===== src/rtl/mac_pe_pipe.sv =====
// Systolic MAC processing element: registered multiply, accumulate, handshaked result register.
// Optional macro MAC_SAT_EN: saturating accumulation with sticky sat_flag (wraps when undefined).
module mac_pe_pipe #(
  parameter int DATA_WIDTH = 8,
  parameter int ACC_WIDTH  = 24
) (
  input  logic                  clk,
  input  logic                  rst,
  input  logic                  clr,
  input  logic                  en_in,
  input  logic                  signed_mode,
  input  logic [DATA_WIDTH-1:0] a_in,
  input  logic [DATA_WIDTH-1:0] b_in,
  input  logic                  last_in,
  output logic                  en_out,
  output logic [DATA_WIDTH-1:0] b_out,
  output logic                  last_out,
  output logic [ACC_WIDTH-1:0]  c_out,
  output logic                  c_valid,
  input  logic                  c_ready,
  output logic                  res_ovf,
  output logic                  sat_flag
);

  localparam int P_WIDTH = 2 * DATA_WIDTH;
  localparam int ACC_MSB = ACC_WIDTH - 1;

  logic [P_WIDTH-1:0]   prod_s;
  logic [P_WIDTH-1:0]   prod_u;
  logic [P_WIDTH-1:0]   p_q;
  logic                 p_vld;
  logic                 p_last;
  logic                 p_sgn;
  logic [ACC_WIDTH-1:0] acc;
  logic [ACC_WIDTH-1:0] ext;
  logic [ACC_WIDTH-1:0] base;
  logic [ACC_WIDTH-1:0] sum;
  logic                 first;
  logic                 done_vld;
  logic [ACC_WIDTH-1:0] done_sum;

  // Operands are widened before the multiply so the full product is kept.
  assign prod_s = P_WIDTH'($signed(a_in)) * P_WIDTH'($signed(b_in));
  assign prod_u = P_WIDTH'(a_in) * P_WIDTH'(b_in);

  always_ff @(posedge clk or posedge rst) begin
    if (rst) begin
      en_out   <= 1'b0;
      b_out    <= '0;
      last_out <= 1'b0;
      p_vld    <= 1'b0;
      p_last   <= 1'b0;
      p_sgn    <= 1'b0;
      p_q      <= '0;
    end else if (clr) begin
      en_out   <= 1'b0;
      b_out    <= '0;
      last_out <= 1'b0;
      p_vld    <= 1'b0;
      p_last   <= 1'b0;
      p_sgn    <= 1'b0;
      p_q      <= '0;
    end else begin
      en_out   <= en_in;
      b_out    <= b_in;
      last_out <= last_in & en_in;
      p_vld    <= en_in;
      if (en_in) begin
        p_q    <= signed_mode ? prod_s : prod_u;
        p_last <= last_in;
        p_sgn  <= signed_mode;
      end
    end
  end

  always_comb begin
    ext  = p_sgn ? ACC_WIDTH'($signed(p_q)) : ACC_WIDTH'(p_q);
    base = first ? '0 : acc;
  end

`ifdef MAC_SAT_EN
  logic [ACC_WIDTH:0]   sum_wide;
  logic [ACC_WIDTH-1:0] s_min;
  logic                 sat_hit;

  // Signed terms clamp on two's-complement overflow, unsigned terms on carry-out.
  always_comb begin
    sum_wide       = {1'b0, base} + {1'b0, ext};
    s_min          = '0;
    s_min[ACC_MSB] = 1'b1;
    sum            = sum_wide[ACC_MSB:0];
    sat_hit        = 1'b0;
    if (p_sgn) begin
      if ((base[ACC_MSB] == ext[ACC_MSB]) && (sum[ACC_MSB] != base[ACC_MSB])) begin
        sat_hit = 1'b1;
        sum     = base[ACC_MSB] ? s_min : ~s_min;
      end
    end else if (sum_wide[ACC_WIDTH]) begin
      sat_hit = 1'b1;
      sum     = '1;
    end
  end

  always_ff @(posedge clk or posedge rst) begin
    if (rst) begin
      sat_flag <= 1'b0;
    end else if (!clr && p_vld && sat_hit) begin
      sat_flag <= 1'b1;
    end
  end
`else
  assign sum      = base + ext;
  assign sat_flag = 1'b0;
`endif

  // Completed sums are staged in done_* so the result register sees them two edges after the last term.
  always_ff @(posedge clk or posedge rst) begin
    if (rst) begin
      acc      <= '0;
      first    <= 1'b1;
      done_vld <= 1'b0;
      done_sum <= '0;
    end else if (clr) begin
      acc      <= '0;
      first    <= 1'b1;
      done_vld <= 1'b0;
      done_sum <= '0;
    end else begin
      done_vld <= p_vld & p_last;
      if (p_vld) begin
        if (p_last) begin
          done_sum <= sum;
          acc      <= '0;
          first    <= 1'b1;
        end else begin
          acc      <= sum;
          first    <= 1'b0;
        end
      end
    end
  end

  always_ff @(posedge clk or posedge rst) begin
    if (rst) begin
      c_out   <= '0;
      c_valid <= 1'b0;
      res_ovf <= 1'b0;
    end else if (clr) begin
      c_out   <= '0;
      c_valid <= 1'b0;
      res_ovf <= 1'b0;
    end else if (done_vld) begin
      if (!c_valid || c_ready) begin
        c_out   <= done_sum;
        c_valid <= 1'b1;
      end else begin
        res_ovf <= 1'b1;
      end
    end else if (c_valid && c_ready) begin
      c_valid <= 1'b0;
    end
  end

endmodule


===== config.mk =====
export PLATFORM = asap7
export DESIGN_NAME = mac_pe_pipe
export DESIGN_NICKNAME = d
export VERILOG_FILES = /design/src/rtl/mac_pe_pipe.sv
export SDC_FILE = /design/constraint.sdc
export NUM_CORES = 1
export LEC_CHECK = 0
export ABC_AREA = 1
export BUFFER_PORTS_ARGS = -buffer_cell BUFx2_ASAP7_75t_R
export CORE_MARGIN = 1
export CORE_UTILIZATION = 35
export CORNER = BC
export DETAILED_ROUTE_END_ITERATION = 10
export PLACE_DENSITY = 0.63
export SYNTH_ARGS = -nofsm -noshare
export SYNTH_HDL_FRONTEND = slang
export SYNTH_SLANG_ARGS = --single-unit

===== constraint.sdc =====
# times in ps, capacitances in fF
create_clock -name clk -period 1030 [get_ports clk]
set_input_delay 206 -clock clk [delete_from_list [all_inputs] [get_ports clk]]
set_output_delay 206 -clock clk [all_outputs]
set_load 3 [all_outputs]

==> results of run 1 <==
## cells in the mapped netlist, drive strengths merged
library cell / number / area share (%)
AO32: 28 / 2.3
TIEHI: 1 / 0.030
XOR2: 95 / 11
AOI221: 1 / 0.14
AO31: 1 / 0.16
TIELO: 1 / 0.030
OR3: 3 / 0.18
NAND3: 6 / 0.67
OR2: 10 / 0.61
XNOR2: 10 / 1.1
AO21: 62 / 3.8
NOR3: 4 / 0.44
OAI21: 55 / 4.4
FA: 58 / 8.2
NOR2: 89 / 5.4
DFFASRHQN: 104 / 27
MAJ: 20 / 1.8
OA21: 30 / 2.1
OR4: 1 / 0.071
BUF: 42 / 2.3
OAI22: 11 / 1.1
AND2: 97 / 5.9
AO221: 4 / 0.40
INV: 257 / 7.8
AND3: 27 / 1.6
AO22: 34 / 3.1
AOI21: 41 / 3.3
NAND2: 78 / 4.9
## logic make-up (layout without fill, tap and decap cells)
| family | Yosys count | after routing | share of synthesized area (%) |
|---|---|---|---|
| simple gates | 315 | 315 | 19.9 |
| buf+inv | 299 | 332 | 10.2 |
| compound gates | 267 | 267 | 20.8 |
| xor+xnor | 105 | 105 | 11.7 |
| flops | 104 | 104 | 27.3 |
| fa+ha+maj | 78 | 78 | 10.0 |
| other cells | 2 | 105 | 0.0607 |
## stage by stage
stage                     area, um^2  worst slack [ps]  util, %  hold slack (ps)  std cells
after global routing             156               402     38.5             40.2       1454
after CTS                        156               423     38.5             39.2       1454
after detailed placement         154               366     38.1             39.2       1438
after floorplan                  149               396        -             37.6       1273
after global placement           154               371     38.1             38.9       1438
final                            156               421     38.5             39.8       1454
## layer usage
metal / vias to the layer above / track usage, %
M5: 0 / 1.08
M3: 352 / 13.0
M1: 3692 / -
M7: - / 0
M6: 0 / 0
M4: 34 / 1.46
M2: 5319 / 16.2
## how the worst max path moves through the flow
stage	endpoint	depth (start not counted)
after floorplan	p_q[15]	23
after global placement	p_q[13]	21
after detailed placement	p_q[13]	21
after CTS	p_q[13]	21
after global routing	p_q[13]	21
final	p_q[13]	21
## report_power, final
part / leakage [nW] / internal [mW] / switching, mW
Clock: 1.48 / 0.0384 / 0.0553
Combinational: 78.2 / 0.221 / 0.264
Sequential: 10.7 / 0.115 / 0.00914
## cell usage in the layout (no fill, tap or decap), drive strengths merged, types with 3 or more instances in the layout
master     netlist  layout
AND2            97      97
AND3            27      27
AO21            62      62
AO22            34      34
AO221            4       4
AO32            28      28
AOI21           41      41
BUF             42      71
DFFASRHQN      104     104
FA              58      58
INV            257     261
MAJ             20      20
NAND2           78      78
NAND3            6       6
NOR2            89      89
NOR3             4       4
OA21            30      30
OAI21           55      55
OAI22           11      11
OR2             10      10
OR3              3       3
TIEHI            1     104
XNOR2           10      10
XOR2            95      95
## registers in the layout, indices dropped and copies added, names as in the netlist
signal and flops:
res_ovf 1, c_valid 1, first 1, acc 24, b_out 8, last_out 1, p_vld 1, done_vld 1
p_q 16, p_last 1, done_sum 24, p_sgn 1, c_out 24
## area by class of cell
| type | count | area, um^2 | share of cell area, % |
|---|---|---|---|
| clock buffers | 12 | 1.46 | 0.936 |
| clock inverters | 4 | 0.379 | 0.243 |
| inverters | 257 | 11.3 | 7.24 |
| multi-input cells | 765 | 90.0 | 57.8 |
| flip-flops and latches | 104 | 39.4 | 25.3 |
| well taps | 148 | 4.32 | 2.77 |
| tie cells | 105 | 4.59 | 2.95 |
| repair buffers | 59 | 4.32 | 2.77 |
## worst max-delay path, delay by kind of cell
kind,cells,cell delay [ps]
AOI/OAI and AO/OA,9,139
buffers and inverters,3,52
adders and majority gates,4,125
and+or+nand+nor,3,57
xor gates and xnor gates,2,65
==> metrics, run 1 <==
Setup Fix Bufs, Post-CTS=0; Final ANT Viol Nets=0; sequential fraction of the synthesis area=27.3%; Avg WL per Cell=~1.8 um; clock latency on the worst-skew pair=around 53 ps; Placer Congestion=approximately 0.54; CTS root buffer=BUFx4; 1st-iter DRT viols=around 180; die height=22.3 um; fin nets=1,382; CTS tree=built; Critical Path Fanout Max=12; routed via count=roughly 9,400; Final Cycle Share=~59%; DRC=0; M2 wire length=approximately 1100 um; Hold Crit Class=reg2reg; clk buf depth=2; vias per cell=between 6 and 7; worst reg2reg path endpoint=done_sum[20]; crit path kind=in2reg; Post-Syn Area=144 um^2; crit-path most repeated cell=FAx1; Initial Utilization=a little over a third; M4 wire len=about 160 um; Final Power=around 700 uW; wire length on M3=between 1000 and 1500 um; hold_buf cts=0; Tot GR Track Use=under 10%; r2r setup slk=between 500 and 600 ps; fillers=about 2,100; CTS Buf Count=9; Data arrival, critical path=around 650 ps; Final setup viols=0; peak supply drop=0.00153 V; startpoint types=input pin; min Tclk post-route=~610 ps; flops & latches, synth=around 100; Core ar.=405 um^2; Area growth syn-to-layout=8.05%; Slew @ Worst Pin=around 210 ps; slowest stage delay, CP=~55 ps; ANT cells=0; final slew viol count=0; H-Tree Depth=3; final wirelength=about 2600 um; total gr overflow=0; cts repair resizes=0; DRT Pass-1 Iters=4; fmax=about 1.6 GHz; RSZ-0062 raised after global routing=no; Hold Fails Final Rpt=0; max-cap violations=0; first-pass GRT wire length=between 4000 and 5000 um; Rows=74; Slowest-stage cell, CP=FAx1; Cells on Worst Hold Path=1; worst r2r src=first; CTS clk-pin slew, worst paths=between 20 and 25 ps; die area=497 um^2; HP Start=acc[20]; reg2reg path depth=20; share of post-route cells with drive strength above 1=approximately a quarter; outcome=finished clean; cell chain of the critical path=BUFx2 -> NAND2x1 -> XOR2x2 -> AO32x1 -> FAx1 -> XOR2x2 -> FAx1 -> INVx1 -> FAx1 -> INVx1 -> FAx1 -> NOR2x1 -> OA21x2 -> AND2x2 -> OA21x2 -> OAI21x1 -> AOI21x1 -> AOI21x1 -> OA21x2 -> AOI21x1 -> OAI21x1; clock sinks=approximately 100; DIE WIDTH=around 22 um; Pwr Density=around 4500 nW/um^2; CP required=approximately 1100 ps; Port Buffers=58; IO Pins=60; Synth Warn #=1; largest net degree at the start of global routing=just under 70; Layout Skew=~5.3 ps; vias in the first global route=8,644; syn_area_per_cell=0.123 um^2; Critical path origin=b_in[3]; worst hold endpoint=acc[20]; setup TNS=0 ps; Worst Setup End Kind=register; DR top layer=M5; Mapped Cells=1,170; HPWL after detailed placement=about 2100 um; Worst slew margin=35.9%; post-synth cell types=35; LEAKAGE=between 90 and 100 nW
Note: power is estimated with default switching activity, not from simulation.
==> run 2: changes to the inputs <==
Settings changed: PLACE_DENSITY 0.63 to 0.65.
Clock period 1030 ps to 550 ps, I/O delays scaled along.
==> run 2 against run 1 <==
Design area up 1.3%. Utilization is 0.49 points higher. Global-route usage about the same. Clock power increased by 75%. Sequential share of layout area is 0.32 points lower. Cell count is 1.5% higher. Combinational power is 93% higher. First-iteration DRC count increased by 2.3%. Power is 89% higher. Via count down 0.35%. Routed wire length hardly changed.
==> metrics, run 2 (synthesis results as in run 1) <==
outcome=finished clean; cts repair resizes=0; Worst slew margin=33.8%; ANT cells=0; Final Power=~1.3 mW; Seq pwr share=17.4%; largest net degree at the start of global routing=56; HPWL after detailed placement=approximately 2100 um; first-pass GRT wire length=around 4300 um; peak supply drop=between 0.002 and 0.003 V; RSZ-0062 raised after global routing=no; combinational share of power=between 70% and 80%; Final ANT Viol Nets=0; Final Cycle Share=approximately nine tenths; commonest non-fill, non-tap cell in the layout=INVx1; r2r setup slk=130 ps; CP top delay family=compound AO/OA/AOI/OAI gates; clock sinks=104; Bufs and invs on worst path=2; clock latency on the worst-skew pair=roughly 53 ps; Hold Fails Final Rpt=0; clk buf depth=2; crit path kind=in2reg; die height=22.3 um; Initial Utilization=between 30% and 40%; startpoint types=input pin; max-cap violations=0; final slew viol count=0; Final WS setup=48.8 ps; Critical Path Fanout Max=7; CTS root buffer=BUFx4; Setup Fix Bufs, Post-CTS=0; vias in the first global route=around 9,000; Area growth syn-to-layout=9.42%; clock power share=between 10% and 20%; total gr overflow=0; share of post-route cells with drive strength above 1=between 20% and 30%; Slew @ Worst Pin=about 210 ps; Core ar.=roughly 400 um^2; Pwr Density=between 8000 and 9000 nW/um^2; fmax=2.00 GHz; Tot GR Track Use=under 10%; DRT Pass-1 Iters=4; final wirelength=about 2600 um; Port Buffers=58; fin nets=approximately 1,400; slowest stage delay, CP=between 40 and 50 ps; CP required=between 500 and 600 ps; min Tclk post-route=about 500 ps; switching power share of the total=about 46%; crit-path most repeated cell=XOR2x2; Avg WL per Cell=1.75 um; CTS clk-pin slew, worst paths=approximately 22 ps; worst slack, placed=-5.09 ps; Worst Setup End Kind=register; H-Tree Depth=3; CTS Buf Count=9; Layout Skew=5.84 ps; Hold Crit Class=reg2reg; CTS tree=built; die area=roughly 500 um^2; 1st-iter DRT viols=between 150 and 200; post-layout util=between 30% and 40%; Slowest-stage cell, CP=FAx1; cell chain of the critical path=BUFx2 -> AND2x2 -> AO21x1 -> OA21x2 -> XOR2x2 -> XOR2x2 -> XOR2x2 -> XOR2x2 -> XOR2x2 -> FAx1 -> NOR2x1 -> INVx1 -> NAND2x1 -> NOR2x1 -> OA21x2 -> AND2x2 -> OA21x2 -> OAI21x1 -> AOI21x1 -> AO21x1 -> AOI21x1 -> AO21x1 -> OAI21x1; switching pwr=roughly 620 uW; Data arrival, critical path=~540 ps; Final setup viols=0; vias per cell=roughly 6.3; internal power of the cells=~700 uW; IO Pins=60; most frequent cells in the layout=INVx1, DFFASRHQNx1, TIEHIx1; Rows=74; biggest regs=acc: 24 flops, c_out: 24 flops, done_sum: 24 flops; LEAKAGE=between 90 and 100 nW; hold_buf cts=0; DIE WIDTH=22.3 um; Placer Congestion=0.560; routed via count=9,364; DRC=0
-- run 2: cell types whose count changed in the layout (fill, tap and decap cells not counted) --
cell | previous run | this run
BUFx12 | 2 | 1
BUFx3 | 1 | 22
BUFx6f | 0 | 2
BUFx8 | 0 | 1
INVx3 | 1 | 0
INVx4 | 0 | 1
INVx5 | 3 | 2
-- run 2: final cells by class --
type                    instances  area, um^2
tie cells                     105        4.59
multi-input cells             765        90.0
clock inverters                 3       0.292
repair buffers                 82        6.44
inverters                     257        11.3
flip-flops and latches        104        39.4
clock buffers                  12        1.40
well taps                     148        4.32
fillers                      2029         247
-- run 2: layer usage --
metal,track usage [%],part of all wire [%],wire [um],vias to the layer above
M7,0,0,0,-
M6,0,0,0,0
M5,1.14,1.8,46,2
M4,1.59,6.3,162,36
M3,13.1,49,1280,305
M2,15.7,43,1100,5281
M1,-,-,-,3740
-- run 2: power by group through the flow --
stage	logic [mW]	clock network [mW]	registers, mW
after CTS	0.942	0.169	0.231
after global placement	0.934	0	0.237
after floorplan	0.854	0	0.235
after detailed placement	0.942	0	0.238
final	0.936	0.164	0.231
after global routing	0.985	0.177	0.233
-- run 2: worst paths after layout --
| path | cells past startpoint | endpoint | from |
|---|---|---|---|
| min in group asynchronous | 2 | c_out[3] | rst |
| hold / removal | 1 | acc[20] | acc[20] |
| setup reg to reg | 20 | done_sum[20] | first |
| hold reg to reg | 1 | acc[20] | acc[20] |
| setup / recovery | 23 | p_q[15] | a_in[1] |
| max in group asynchronous | 3 | acc[16] | rst |
-- run 2: per-stage QoR --
step	hold WS [ps]	area, um^2	cells	TNS, ps
final	40.3	158	1476	0
after global routing	41.6	158	1476	0
after CTS	39.9	158	1476	0
after detailed placement	39.6	156	1461	-8.92
after global placement	39.0	156	1461	0
after floorplan	37.6	149	1273	0
==> run 3: changes to the inputs <==
Settings changed: REMOVE_ABC_BUFFERS from default to 1.
==> run 3 against run 2 <==
Count of clock-buffer cells in the layout grew 1. Critical endpoint is now p_q[13]. Sequential share of layout area shrank 0.060 points. Largest cell class unchanged. Worst hold slack lost 0.44 ps. Design area grew 0.24%.
==> metrics, run 3 (synthesis results as in run 1) <==
Final Cycle Share=about nine tenths; fin nets=~1,400; Hold WS=between 30 and 40 ps; worst hold endpoint=acc[20]; Slew @ Worst Pin=approximately 220 ps; Final ANT Viol Nets=0; Core ar.=about 400 um^2; Data arrival, critical path=~540 ps; fmax=around 2.0 GHz; Hold Crit Class=reg2reg; 1st-iter DRT viols=roughly 180; Layout Skew=roughly 4.2 ps; slowest stage delay, CP=about 56 ps; Setup Fix Bufs, Post-CTS=0; CTS root buffer=BUFx4; final slew viol count=0; setup TNS=0 ps; cell chain of the critical path=BUFx2 -> BUFx6f -> NAND2x1 -> XNOR2x2 -> NAND2x2 -> NAND2x1 -> FAx1 -> FAx1 -> INVx1 -> FAx1 -> XOR2x2 -> AND2x2 -> AND3x1 -> NAND2x1 -> NAND2x1 -> XOR2x2 -> AOI21x1 -> OAI21x1; Port Buffers=between 50 and 60; Tot GR Track Use=~6.3%; peak supply drop=0.00361 V; Placer Congestion=between 0.5 and 0.6; post-layout util=a little under 40%; crit-path most repeated cell=NAND2x1; Hold Fails Final Rpt=0; Worst slew margin=a little under a third; Rows=74; Pwr Density=8470 nW/um^2; Area growth syn-to-layout=9.69%; hold_buf cts=0; die area=497 um^2; Slowest-stage cell, CP=FAx1; die height=22.3 um; wire length on M3=between 1000 and 1500 um; DRT Pass-1 Iters=6; first-pass GRT wire length=4220 um; LEAKAGE=a little over 90 nW; commonest non-fill, non-tap cell in the layout=INVx1; Final setup viols=0; HPWL after detailed placement=between 2000 and 2500 um; HP Start=acc[20]; RSZ-0062 raised after global routing=no; ANT cells=0; outcome=finished clean; DIE WIDTH=22.3 um; CP required=slightly below 600 ps; clock latency on the worst-skew pair=51 ps; clk buf depth=2; worst reg2reg path endpoint=done_sum[16]; H-Tree Depth=3; Avg WL per Cell=between 1.5 and 2 um; IO Pins=60; max-cap violations=0; Critical Path Fanout Max=7; CTS tree=built; clock sinks=around 100; M2 wire length=roughly 1100 um; biggest regs=acc: 24 flops, c_out: 24 flops, done_sum: 24 flops; Final WS setup=44.1 ps; CTS clk-pin slew, worst paths=about 23 ps; DRC=0; vias in the first global route=between 8,000 and 9,000; Worst Setup End Kind=register; CTS Buf Count=9; largest net degree at the start of global routing=66; Initial Utilization=between 30 and 40%; r2r setup slk=~140 ps; M4 wire len=~180 um; min Tclk post-route=approximately 500 ps; startpoint types=input pin; vias per cell=between 6 and 7; routed via count=between 9,000 and 10,000; crit path kind=in2reg; total gr overflow=0; cts repair resizes=0; reg2reg path depth=20; Critical path origin=b_in[3]; most frequent cells in the layout=INVx1, DFFASRHQNx1, TIEHIx1; share of post-route cells with drive strength above 1=~28%; Cells on Worst Hold Path=1; fillers=2,028; final wirelength=2530 um; worst r2r src=first; worst slack, placed=-6.30 ps
run 3: worst max-delay path by stage:
stage                         end  slack, ps  cells after the start
after floorplan           p_q[15]         36                     22
after global placement    p_q[15]      -0.06                     23
after detailed placement  p_q[15]         -6                     23
after CTS                 p_q[15]         46                     23
after global routing      p_q[13]         28                     18
final                     p_q[13]         44                     18
run 3: cell type report:
class | count | area (um^2) | share of cell area [%]
tie | 105 | 4.59 | 2.90
clock inverter | 2 | 0.423 | 0.267
inverter | 257 | 11.3 | 7.13
sequential | 104 | 39.4 | 24.9
clock buffer | 13 | 1.74 | 1.10
tap | 148 | 4.32 | 2.73
multi-input combinational | 765 | 90.0 | 56.9
timing repair buffer | 81 | 6.36 | 4.02
run 3: worst max-delay path: cells and delay by family:
family          cells  cell delay (ps)
simple gates        7              112
fa+ha+maj           3              147
xor+xnor            3               98
buf+inv             3               50
compound gates      2               17
run 3: power breakdown:
part           total, mW  switching, mW  internal, mW
clock network      0.180         0.0962        0.0834
registers          0.231         0.0159         0.215
logic              0.929          0.501         0.428
total               1.34          0.613         0.727
run 3: stage by stage:
stage	std cells	area (um^2)	power (mW)
after floorplan	1231	145	1.07
after global routing	1475	158	1.40
after CTS	1475	158	1.35
after global placement	1460	156	1.16
final	1475	158	1.34
after detailed placement	1460	156	1.17
run 3: per-layer routing:
metal  part of all wire, %  global-route usage (%)  vias up
M7                       0                       0        -
M6                       0                       0        0
M5                     1.3                    1.05        0
M4                     7.0                    1.31       30
M3                      49                    12.7      346
M2                      42                    15.6     5385
M1                       -                       -     3739
